[src/rtl/uop_cache_pkg.sv]
// Constants and types shared by the loop-buffer FSM, the uop cache and its port arbiter.
package uop_cache_pkg;

  localparam int UOP_ADDR_W = 9;
  localparam int UOP_DATA_W = 32;
  localparam int UOP_STRIDE = 8;

  typedef struct packed {
    logic [UOP_ADDR_W-1:0] addr;
    logic [UOP_DATA_W-1:0] data;
  } fill_entry_t;

  // Which requester owns the BRAM port in the current cycle.
  typedef enum logic [1:0] {
    GNT_IDLE = 2'd0,
    GNT_RD   = 2'd1,
    GNT_WR   = 2'd2
  } grant_e;

endpackage

[src/rtl/uop_cache_port_arbiter_if.sv]
// Bundle between the loop-buffer requesters, the port arbiter and the uop-cache BRAM.
interface uop_cache_port_arbiter_if
  import uop_cache_pkg::*;
#(
  parameter int ADDR_W     = UOP_ADDR_W,
  parameter int DATA_W     = UOP_DATA_W,
  parameter int MAX_STARVE = 4
) ();

  localparam int STARVE_W = $clog2(MAX_STARVE + 1);

  // Handshakes: a fill transfers on the cycle fill_valid && fill_ready; rd_req is
  // held until the cycle rd_gnt is high, and its data returns on rd_valid one cycle
  // later; the BRAM port is a plain enable, one access per cycle, read data 1 cycle late.
  logic              flush;
  logic              fill_valid;
  logic [ADDR_W-1:0] fill_addr;
  logic [DATA_W-1:0] fill_data;
  logic              fill_ready;
  logic              rd_req;
  logic [ADDR_W-1:0] rd_addr;
  logic              rd_gnt;
  logic              rd_valid;
  logic [DATA_W-1:0] rd_data;
  logic              bram_en;
  logic              bram_we;
  logic [ADDR_W-1:0] bram_addr;
  logic [DATA_W-1:0] bram_wdata;
  logic [DATA_W-1:0] bram_rdata;
  grant_e            dbg_grant;
  logic [STARVE_W-1:0] dbg_starve_cnt;

  modport slave (
    input  flush, fill_valid, fill_addr, fill_data, rd_req, rd_addr, bram_rdata,
    output fill_ready, rd_gnt, rd_valid, rd_data,
    output bram_en, bram_we, bram_addr, bram_wdata,
    output dbg_grant, dbg_starve_cnt
  );

  modport master (
    output flush, fill_valid, fill_addr, fill_data, rd_req, rd_addr, bram_rdata,
    input  fill_ready, rd_gnt, rd_valid, rd_data,
    input  bram_en, bram_we, bram_addr, bram_wdata,
    input  dbg_grant, dbg_starve_cnt
  );

endinterface

[src/rtl/uop_fill_fifo.sv]
// Small synchronous FIFO holding fill writes until the arbiter gives them the BRAM port.
module uop_fill_fifo
  import uop_cache_pkg::*;
#(
  parameter int DEPTH = 2
) (
  input  logic        clk,
  input  logic        reset,
  input  logic        flush,
  input  logic        push,
  input  fill_entry_t push_data,
  input  logic        pop,
  output logic        full,
  output logic        empty,
  output fill_entry_t head
);

  localparam int PTR_W = $clog2(DEPTH);
  localparam int CNT_W = PTR_W + 1;
  localparam logic [CNT_W-1:0] CNT_FULL = CNT_W'(DEPTH);

  fill_entry_t      mem [DEPTH];
  logic [PTR_W-1:0] wr_ptr;
  logic [PTR_W-1:0] rd_ptr;
  logic [CNT_W-1:0] count;

  assign full  = (count == CNT_FULL);
  assign empty = (count == '0);
  assign head  = mem[rd_ptr];

  // Storage is not reset; only the pointers define what is live.
  always_ff @(posedge clk) begin
    if (push) begin
      mem[wr_ptr] <= push_data;
    end
  end

  always_ff @(posedge clk) begin
    if (reset || flush) begin
      wr_ptr <= '0;
      rd_ptr <= '0;
      count  <= '0;
    end else begin
      if (push) begin
        wr_ptr <= wr_ptr + PTR_W'(1);
      end
      if (pop) begin
        rd_ptr <= rd_ptr + PTR_W'(1);
      end
      case ({push, pop})
        2'b10:   count <= count + CNT_W'(1);
        2'b01:   count <= count - CNT_W'(1);
        default: count <= count;
      endcase
    end
  end

  always_ff @(posedge clk) begin
    if (!reset) begin
      assert (!(push && full));
      assert (!(pop && empty));
    end
  end

endmodule

[src/rtl/uop_cache_port_arbiter.sv]
// Shares the single uop-cache BRAM port between fill writes and replay reads:
// reads win, but a pending write is forced through after MAX_STARVE read grants.
module uop_cache_port_arbiter
  import uop_cache_pkg::*;
#(
  parameter int ADDR_W     = UOP_ADDR_W,
  parameter int DATA_W     = UOP_DATA_W,
  parameter int FIFO_DEPTH = 2,
  parameter int MAX_STARVE = 4
) (
  input logic                     clk,
  input logic                     reset,
  uop_cache_port_arbiter_if.slave bus
);

  localparam int STARVE_W = $clog2(MAX_STARVE + 1);
  localparam logic [STARVE_W-1:0] STARVE_MAX = STARVE_W'(MAX_STARVE);

  logic                fill_ready;
  logic                push;
  logic                pop;
  logic                full;
  logic                empty;
  fill_entry_t         head;
  fill_entry_t         push_data;
  grant_e              grant;
  logic [STARVE_W-1:0] starve_cnt;
  logic                rd_valid_q;
  logic                arb_en;
  logic                arb_we;
  logic [ADDR_W-1:0]   arb_addr;
  logic [DATA_W-1:0]   arb_wdata;

  assign fill_ready = !full && !reset && !bus.flush;
  assign push       = bus.fill_valid && fill_ready;
  assign push_data  = '{addr: bus.fill_addr, data: bus.fill_data};

  uop_fill_fifo #(
    .DEPTH (FIFO_DEPTH)
  ) u_fill_fifo (
    .clk       (clk),
    .reset     (reset),
    .flush     (bus.flush),
    .push      (push),
    .push_data (push_data),
    .pop       (pop),
    .full      (full),
    .empty     (empty),
    .head      (head)
  );

  // Grant decision is purely from registered state plus this cycle's requests.
  always_comb begin
    grant = GNT_IDLE;
    if (!reset && !bus.flush) begin
      if (bus.rd_req && (empty || starve_cnt < STARVE_MAX)) begin
        grant = GNT_RD;
      end else if (!empty) begin
        grant = GNT_WR;
      end
    end
  end

  always_comb begin
    arb_en    = 1'b0;
    arb_we    = 1'b0;
    arb_addr  = '0;
    arb_wdata = '0;
    pop       = 1'b0;
    case (grant)
      GNT_RD: begin
        arb_en   = 1'b1;
        arb_addr = bus.rd_addr;
      end
      GNT_WR: begin
        arb_en    = 1'b1;
        arb_we    = 1'b1;
        arb_addr  = head.addr;
        arb_wdata = head.data;
        pop       = 1'b1;
      end
      default: begin
      end
    endcase
  end

  // Counts reads that overtook a waiting write; any cycle without that resets it.
  always_ff @(posedge clk) begin
    if (reset || bus.flush) begin
      starve_cnt <= '0;
    end else if (grant == GNT_RD && !empty) begin
      starve_cnt <= (starve_cnt == STARVE_MAX) ? STARVE_MAX : starve_cnt + STARVE_W'(1);
    end else begin
      starve_cnt <= '0;
    end
  end

  always_ff @(posedge clk) begin
    if (reset) begin
      rd_valid_q <= 1'b0;
    end else begin
      rd_valid_q <= (grant == GNT_RD) && !bus.flush;
    end
  end

  assign bus.fill_ready     = fill_ready;
  assign bus.rd_gnt         = (grant == GNT_RD);
  assign bus.rd_valid       = rd_valid_q;
  assign bus.rd_data        = bus.bram_rdata;
  assign bus.bram_en        = arb_en;
  assign bus.bram_we        = arb_we;
  assign bus.bram_addr      = arb_addr;
  assign bus.bram_wdata     = arb_wdata;
  assign bus.dbg_grant      = grant;
  assign bus.dbg_starve_cnt = starve_cnt;

  always_ff @(posedge clk) begin
    if (!reset) begin
      assert (!(arb_we && !arb_en));
      assert (!((grant == GNT_RD) && arb_we));
      assert (starve_cnt <= STARVE_MAX);
    end
  end

endmodule

[src/flat_wrapper.sv]
// flat-port wrapper written by rule: the top's interface ports become plain ports
module uop_cache_port_arbiter_flat import uop_cache_pkg::*;
#(
  parameter int ADDR_W     = UOP_ADDR_W,
  parameter int DATA_W     = UOP_DATA_W,
  parameter int FIFO_DEPTH = 2,
  parameter int MAX_STARVE = 4
)
  (clk, reset, bus_flush, bus_fill_valid, bus_fill_addr, bus_fill_data, bus_rd_req, bus_rd_addr, bus_bram_rdata, bus_fill_ready, bus_rd_gnt, bus_rd_valid, bus_rd_data, bus_bram_en, bus_bram_we, bus_bram_addr, bus_bram_wdata, bus_dbg_grant, bus_dbg_starve_cnt);
  uop_cache_port_arbiter_if #(.ADDR_W(ADDR_W), .DATA_W(DATA_W), .MAX_STARVE(MAX_STARVE)) bus_i ();
  input logic clk;
  input logic reset;
  input wire logic [$bits(bus_i.flush)-1:0] bus_flush;
  input wire logic [$bits(bus_i.fill_valid)-1:0] bus_fill_valid;
  input wire logic [$bits(bus_i.fill_addr)-1:0] bus_fill_addr;
  input wire logic [$bits(bus_i.fill_data)-1:0] bus_fill_data;
  input wire logic [$bits(bus_i.rd_req)-1:0] bus_rd_req;
  input wire logic [$bits(bus_i.rd_addr)-1:0] bus_rd_addr;
  input wire logic [$bits(bus_i.bram_rdata)-1:0] bus_bram_rdata;
  output wire logic [$bits(bus_i.fill_ready)-1:0] bus_fill_ready;
  output wire logic [$bits(bus_i.rd_gnt)-1:0] bus_rd_gnt;
  output wire logic [$bits(bus_i.rd_valid)-1:0] bus_rd_valid;
  output wire logic [$bits(bus_i.rd_data)-1:0] bus_rd_data;
  output wire logic [$bits(bus_i.bram_en)-1:0] bus_bram_en;
  output wire logic [$bits(bus_i.bram_we)-1:0] bus_bram_we;
  output wire logic [$bits(bus_i.bram_addr)-1:0] bus_bram_addr;
  output wire logic [$bits(bus_i.bram_wdata)-1:0] bus_bram_wdata;
  output wire logic [$bits(bus_i.dbg_grant)-1:0] bus_dbg_grant;
  output wire logic [$bits(bus_i.dbg_starve_cnt)-1:0] bus_dbg_starve_cnt;
  assign bus_i.flush = bus_flush;
  assign bus_i.fill_valid = bus_fill_valid;
  assign bus_i.fill_addr = bus_fill_addr;
  assign bus_i.fill_data = bus_fill_data;
  assign bus_i.rd_req = bus_rd_req;
  assign bus_i.rd_addr = bus_rd_addr;
  assign bus_i.bram_rdata = bus_bram_rdata;
  assign bus_fill_ready = bus_i.fill_ready;
  assign bus_rd_gnt = bus_i.rd_gnt;
  assign bus_rd_valid = bus_i.rd_valid;
  assign bus_rd_data = bus_i.rd_data;
  assign bus_bram_en = bus_i.bram_en;
  assign bus_bram_we = bus_i.bram_we;
  assign bus_bram_addr = bus_i.bram_addr;
  assign bus_bram_wdata = bus_i.bram_wdata;
  assign bus_dbg_grant = bus_i.dbg_grant;
  assign bus_dbg_starve_cnt = bus_i.dbg_starve_cnt;
  uop_cache_port_arbiter #(.ADDR_W(ADDR_W), .DATA_W(DATA_W), .FIFO_DEPTH(FIFO_DEPTH), .MAX_STARVE(MAX_STARVE)) u_core (.clk(clk), .reset(reset), .bus(bus_i));
endmodule
[config.mk]
export PLATFORM = ihp-sg13g2
export DESIGN_NAME = uop_cache_port_arbiter_flat
export DESIGN_NICKNAME = d
export VERILOG_FILES = /design/src/rtl/uop_cache_pkg.sv /design/src/rtl/uop_cache_port_arbiter_if.sv /design/src/rtl/uop_fill_fifo.sv /design/src/rtl/uop_cache_port_arbiter.sv /design/src/flat_wrapper.sv
export SDC_FILE = /design/constraint.sdc
export NUM_CORES = 1
export LEC_CHECK = 0
export BUFFER_PORTS_ARGS = -buffer_cell sg13g2_buf_2
export CORE_MARGIN = 20
export CORE_UTILIZATION = 51
export DETAILED_ROUTE_END_ITERATION = 7
export GPL_TIMING_DRIVEN = 0
export PLACE_DENSITY = 0.87
export SKIP_LAST_GASP = 1
export SYNTH_ARGS = -nofsm -noshare
export SYNTH_HDL_FRONTEND = slang
export SYNTH_SLANG_ARGS = --single-unit
[constraint.sdc]
create_clock -name clk -period 1.4 [get_ports clk]
set_input_delay 0.35 -clock clk [delete_from_list [all_inputs] [get_ports clk]]
set_output_delay 0.35 -clock clk [all_outputs]
set_load 0.005 [all_outputs]
==> results of run 1 <==
[layout make-up]
class                   count  area, um^2  area share
plain buffers              60         608      0.0540
tie cells                  91         660      0.0587
inverters                   5        39.9     0.00355
multi-input cells         252        3150       0.280
clock inverters             5        27.2     0.00242
repair buffers            181        1910       0.169
flip-flops and latches     91        4470       0.397
clock buffers              17         392      0.0348
[logic make-up (layout without fill, tap and decap cells)]
family                    Yosys count  count (layout)  synth area share
AOI/OAI and AO/OA                  57              57            0.0643
xor gates and xnor gates            1               1           0.00180
and+or+nand+nor                   109             109             0.120
DFF                                91              91             0.554
muxes                              85              85             0.192
buffers and inverters              66             268            0.0672
other                               1              91          0.000902
[worst max-delay path: cells and delay by family, from the launching register on]
kind / cells / cell delay [ns]
simple gates: 3 / 0.27
flops: 1 / 0.20
buf+inv: 5 / 0.44
[cells in the mapped netlist]
cell	number	area share
dfrbpq_1	91	0.55
mux2_1	85	0.19
buf_1	46	0.042
a21oi_1	44	0.050
nor2b_1	44	0.050
nor2_1	37	0.033
o21ai_1	13	0.015
nand4_1	12	0.016
buf_4	8	0.014
buf_2	7	0.0079
inv_1	5	0.0034
nand3b_1	4	0.0063
or2_1	3	0.0034
and3_1	2	0.0032
nand2_1	2	0.0018
nand2b_1	2	0.0023
nand3_1	2	0.0023
nor2_2	1	0.0014
tiehi	1	0.00090
xnor2_1	1	0.0018
[per-layer routing]
metal	share of wire	global-route usage	routed length (um)
Metal5	0.00033	0	6
Metal4	0.0098	0	181
Metal3	0.45	0.143	8290
Metal2	0.54	0.221	9920
[registers in the layout, indices dropped and copies added (netlist names), named ones only]
name / flops
u_core.bus.dbg_starve_cnt: 3
u_core.u_fill_fifo.rd_ptr: 1
u_core.u_fill_fifo.mem: 82
u_core.u_fill_fifo.count: 2
u_core.bus.rd_valid: 1
u_core.u_fill_fifo.wr_ptr: 1
[timing repair]
action | 4_1_cts | 5_1_grt
pin swaps | 20 | 7
setup buffers | 11 | 10
hold endpoints to repair | 0 | 0
gates resized for setup | 75 | 33
gates cloned | 0 | 0
setup endpoints to repair | 46 | 111
[worst paths after layout]
check / start / to / slack, ns / cells past startpoint
setup reg to reg: u_core.u_fill_fifo.count[0]$_SDFFE_PP0P_ / u_core.u_fill_fifo.mem[0][37]$_DFFE_PP_ / 0.12 / 8
hold reg to reg: u_core.bus.dbg_starve_cnt[1]$_SDFF_PP0_ / u_core.bus.dbg_starve_cnt[2]$_SDFF_PP0_ / 0.30 / 2
hold / removal: bus_fill_data[18] / u_core.u_fill_fifo.mem[1][18]$_DFFE_PP_ / 0.21 / 2
setup / recovery: u_core.u_fill_fifo.count[1]$_SDFFE_PP0P_ / bus_bram_wdata[0] / -0.20 / 8
[through the flow]
step	cell area, um^2	cells	worst slack, ns	setup TNS, ns
final	11300	702	-0.202	-5.57
after floorplan	8700	500	0.108	0
after CTS	11100	694	-0.183	-6.38
after detailed placement	10100	662	-0.375	-22.55
after global routing	11300	702	-0.306	-10.27
after global placement	9940	637	-0.207	-7.07
[power groups by stage]
| stage | logic, mW | registers, mW | clock network [mW] |
|---|---|---|---|
| after detailed placement | 0.724 | 4.32 | 0 |
| after floorplan | 0.529 | 4.26 | 0 |
| after global placement | 0.687 | 4.29 | 0 |
| final | 0.792 | 4.29 | 1.53 |
| after global routing | 0.872 | 4.32 | 1.63 |
| after CTS | 0.765 | 4.29 | 1.55 |
==> results.yml, run 1 <==
status:
  outcome: "complete, but fails checks"
  violations: "fanout limit, setup timing"
timing:
  layout_setup_ws_ns: -0.202
  rsz0062_at_grt: "yes"
  slew_headroom: 0.923
  fin_crit_sh: 1.14
  hold_viol: 0
  skew_ns: 0.00262
  period_minus_slack_ns: 1.60
  fmax_mhz: 624
  finalHoldWorstSlack_ns: 0.211
  drv_fanout: 1
  slew_violations: 0
  max_slew.worst_pin.slew_ns: 0.193
  setup_viol: 45
run:
  cap_violations: 0
final_layout:
  diodes: 0
  final_cell_mix: "buf_2 (151), tiehi (91), dfrbpq_1 (87)"
  nets: 786
  drive_above_1_share: 0.340
  area_growth_pct: 39.9
  fill_cells: 646
  fin_util: 0.742
  final_common_cell: "buf_2"
grt:
  grt.overflow.total: 0
  grt_pass1_wl_um: 27000
  grt_pass1_vias: 3907
  grtUsageTotal: 0.0888
  grt_antenna_before_repair: 0
  grt_max_degree: 17
route:
  via_per_inst: 5.11
  post-route-drc-count: 0
  vias: 3586
  drt_wl_total_um: 18400
  ant_nets: 0
  post_drt_wl_per_cell_um: 26.2
  dr.pass1.iters: 4
  drt_iter0_drc: 123
pwr:
  p_int_mw: 5.48
  powerDensity_nw_per_um2: 587
  finalPower_mw: 6.61
  power_frac_clock: 0.231
  power_leakage_nw: 334
  seqPwrFrac: 0.649
  vdd_ir_drop_max_mv: 8.91
  swShare: 0.170
  p_sw_mw: 1.12
  power_frac_comb: 0.120
critical_path:
  required_ns: 1.05
  critPathSlowestCell: "dfrbpq_2"
  cp_cell_sequence: "or2_1 > nand3b_1 > buf_8 > buf_16 > buf_16 > buf_1 > nor2_2 > buf_2"
  cp-start-kind: "register"
  crit_top_cell: "buf_16"
  cp.arrival_ns: 1.25
  max_stage_delay_ns: 0.20
  endpoint_kind: "output port"
  critical_path.max_fanout: 8
  critical_path_class: "register to output port"
floorplanning:
  die_area_um2: 27400
  rows: 32
  coreArea_um2: 15200
  pin_count: 170
  nWellTaps: 0
  start_util: 0.531
  chipHeight_um: 166
  die_x_um: 166
min_path:
  hp-class: "input port to register"
yosys:
  syn_area_per_cell_um2: 19.6
  ys_seq_area_frac: 0.554
  synthCells: 410
  synth_area_um2: 8040
  yosysWarnings: 1
  synth_cell_types: 20
  ys_ff_latch: 91
placement:
  place_hpwl_um: 14500
  portBuffers: 137
  globalplace.congestion: 0.529
clock_tree:
  clock-root-buffer: "buf_4"
  cts_buffer_depth: 2
  clk_pin_slew_ns: 0.04
  htreeDepth: 4
  cts_tree: "done"
  numCtsBuffers: 17
  clk_latency_ns: 0.34
  cts.sinks: 91
  postCtsHoldBufs: 0
Power figures use the tool's default switching activity.
==> run 2, diff against run 1 <==
--- a/config.mk
+++ b/config.mk
@@ -10,6 +10,7 @@
 export CORE_UTILIZATION = 51
 export DETAILED_ROUTE_END_ITERATION = 7
 export GPL_TIMING_DRIVEN = 0
+export MAX_ROUTING_LAYER = Metal4
 export PLACE_DENSITY = 0.87
 export SKIP_LAST_GASP = 1
 export SYNTH_ARGS = -nofsm -noshare
==> results.yml, run 2 (synthesis results as in run 1) <==
critical_path:
  cp.arrival_ns: 1.25
  endpoint_kind: "output port"
  critical_path.max_fanout: 8
  cp-start-kind: "register"
  reg2reg_slack_ns: 0.10
  required_ns: 1.05
  critical_path_class: "register to output port"
final_layout:
  drive_above_1_share: 0.340
  final_common_cell: "buf_2"
  area_growth_pct: 39.9
  fin_util: 0.742
  final_cell_mix: "buf_2 (151), tiehi (91), dfrbpq_1 (87)"
  largest_reg_flops: 82
  nets: 786
  largest_register: "u_core.u_fill_fifo.mem"
  diodes: 0
grt:
  grt_pass1_wl_um: 27000
  grt_pass1_vias: 3943
  grt_max_degree: 17
  grt_antenna_before_repair: 0
  grtUsageTotal: 0.123
  grt.overflow.total: 0
placement:
  place_hpwl_um: 14500
  globalplace.congestion: 0.658
  portBuffers: 137
  dp_slack_ns: -0.375
clock_tree:
  clk_pin_slew_ns: 0.04
  cts.sinks: 91
  clk_latency_ns: 0.33
  cts_tree: "done"
  cts_buffer_depth: 2
  clock-root-buffer: "buf_4"
  postCtsHoldBufs: 0
  htreeDepth: 4
  numCtsBuffers: 17
timing:
  fin_crit_sh: 1.14
  layout_setup_ws_ns: -0.202
  drv_fanout: 1
  slew_headroom: 0.924
  finalHoldWorstSlack_ns: 0.212
  skew_ns: 0.00270
  hold_viol: 0
  fmax_mhz: 624
  slew_violations: 0
  max_slew.worst_pin.slew_ns: 0.191
  rsz0062_at_grt: "yes"
  setup_viol: 45
  period_minus_slack_ns: 1.60
  fin_tns_setup_ns: -5.40
floorplanning:
  nWellTaps: 0
  chipHeight_um: 166
  pin_count: 170
  coreArea_um2: 15200
  start_util: 0.531
  die_area_um2: 27400
  die_x_um: 166
  rows: 32
run:
  cap_violations: 0
pwr:
  power_leakage_nw: 334
  powerDensity_nw_per_um2: 587
  vdd_ir_drop_max_mv: 8.87
route:
  drt_wl_total_um: 18400
  dr.pass1.iters: 4
  post-route-drc-count: 0
  drt_iter0_drc: 140
  ant_nets: 0
  post_drt_wl_per_cell_um: 26.2
  vias: 3560
  via_per_inst: 5.07
status:
  outcome: "complete, but fails checks"
  violations: "fanout limit, setup timing"
min_path:
  hp-class: "input port to register"
-- run 2: cell counts in the layout (fill, tap and decap cells not counted) --
Identical to the previous run, type by type.
-- run 2: cell type report --
| cell class | count | area, um^2 |
|---|---|---|
| tie | 91 | 660 |
| inverter | 5 | 39.9 |
| buffer | 60 | 608 |
| multi-input combinational | 252 | 3150 |
| clock buffer | 17 | 392 |
| timing repair buffer | 181 | 1910 |
| fill | 646 | 3900 |
| sequential | 91 | 4470 |
| clock inverter | 5 | 27.2 |
-- run 2: path summary, 6_finish.rpt --
path                                                               start                                       to  cells past startpoint
worst max-delay path            u_core.u_fill_fifo.count[1]$_SDFFE_PP0P_                        bus_bram_wdata[0]                      8
worst min-delay path                                    bus_fill_data[6]   u_core.u_fill_fifo.mem[1][6]$_DFFE_PP_                      2
worst max register to register  u_core.u_fill_fifo.count[0]$_SDFFE_PP0P_  u_core.u_fill_fifo.mem[0][37]$_DFFE_PP_                      8
worst min register to register   u_core.bus.dbg_starve_cnt[1]$_SDFF_PP0_  u_core.bus.dbg_starve_cnt[2]$_SDFF_PP0_                      2
-- run 2: what timing repair did --
action / in CTS / in global routing
setup endpoints to repair: 46 / 111
resized for setup: 75 / 33
setup buffers: 11 / 10
pin swaps: 20 / 7
-- run 2: metrics by stage --
step | instances | instance area [um^2] | total power [mW]
after global placement | 637 | 9940 | 4.98
after global routing | 702 | 11300 | 6.82
after floorplan | 500 | 8700 | 4.79
after CTS | 694 | 11100 | 6.61
after detailed placement | 662 | 10100 | 5.05
final | 702 | 11300 | 6.61
-- run 2: worst max-delay path, stage by stage, from the launching register on --
cell and delay, ns:
dfrbpq_2 0.19, or2_1 0.09, nand3b_1 0.12, buf_8 0.13, buf_16 0.08, buf_16 0.07, buf_1 0.08, nor2_2 0.06
buf_2 0.09
-- run 2: where the power goes --
| part | switching, mW | internal (mW) |
|---|---|---|
| Combinational | 0.307 | 0.484 |
| Sequential | 0.160 | 4.13 |
| Clock | 0.655 | 0.872 |
-- run 2: metal layers --
layer	vias up	track usage	routed length, um
Metal1	1931	-	-
Metal2	1590	0.219	9940
Metal3	39	0.143	8280
Metal4	0	0	164
Metal5	-	-	0
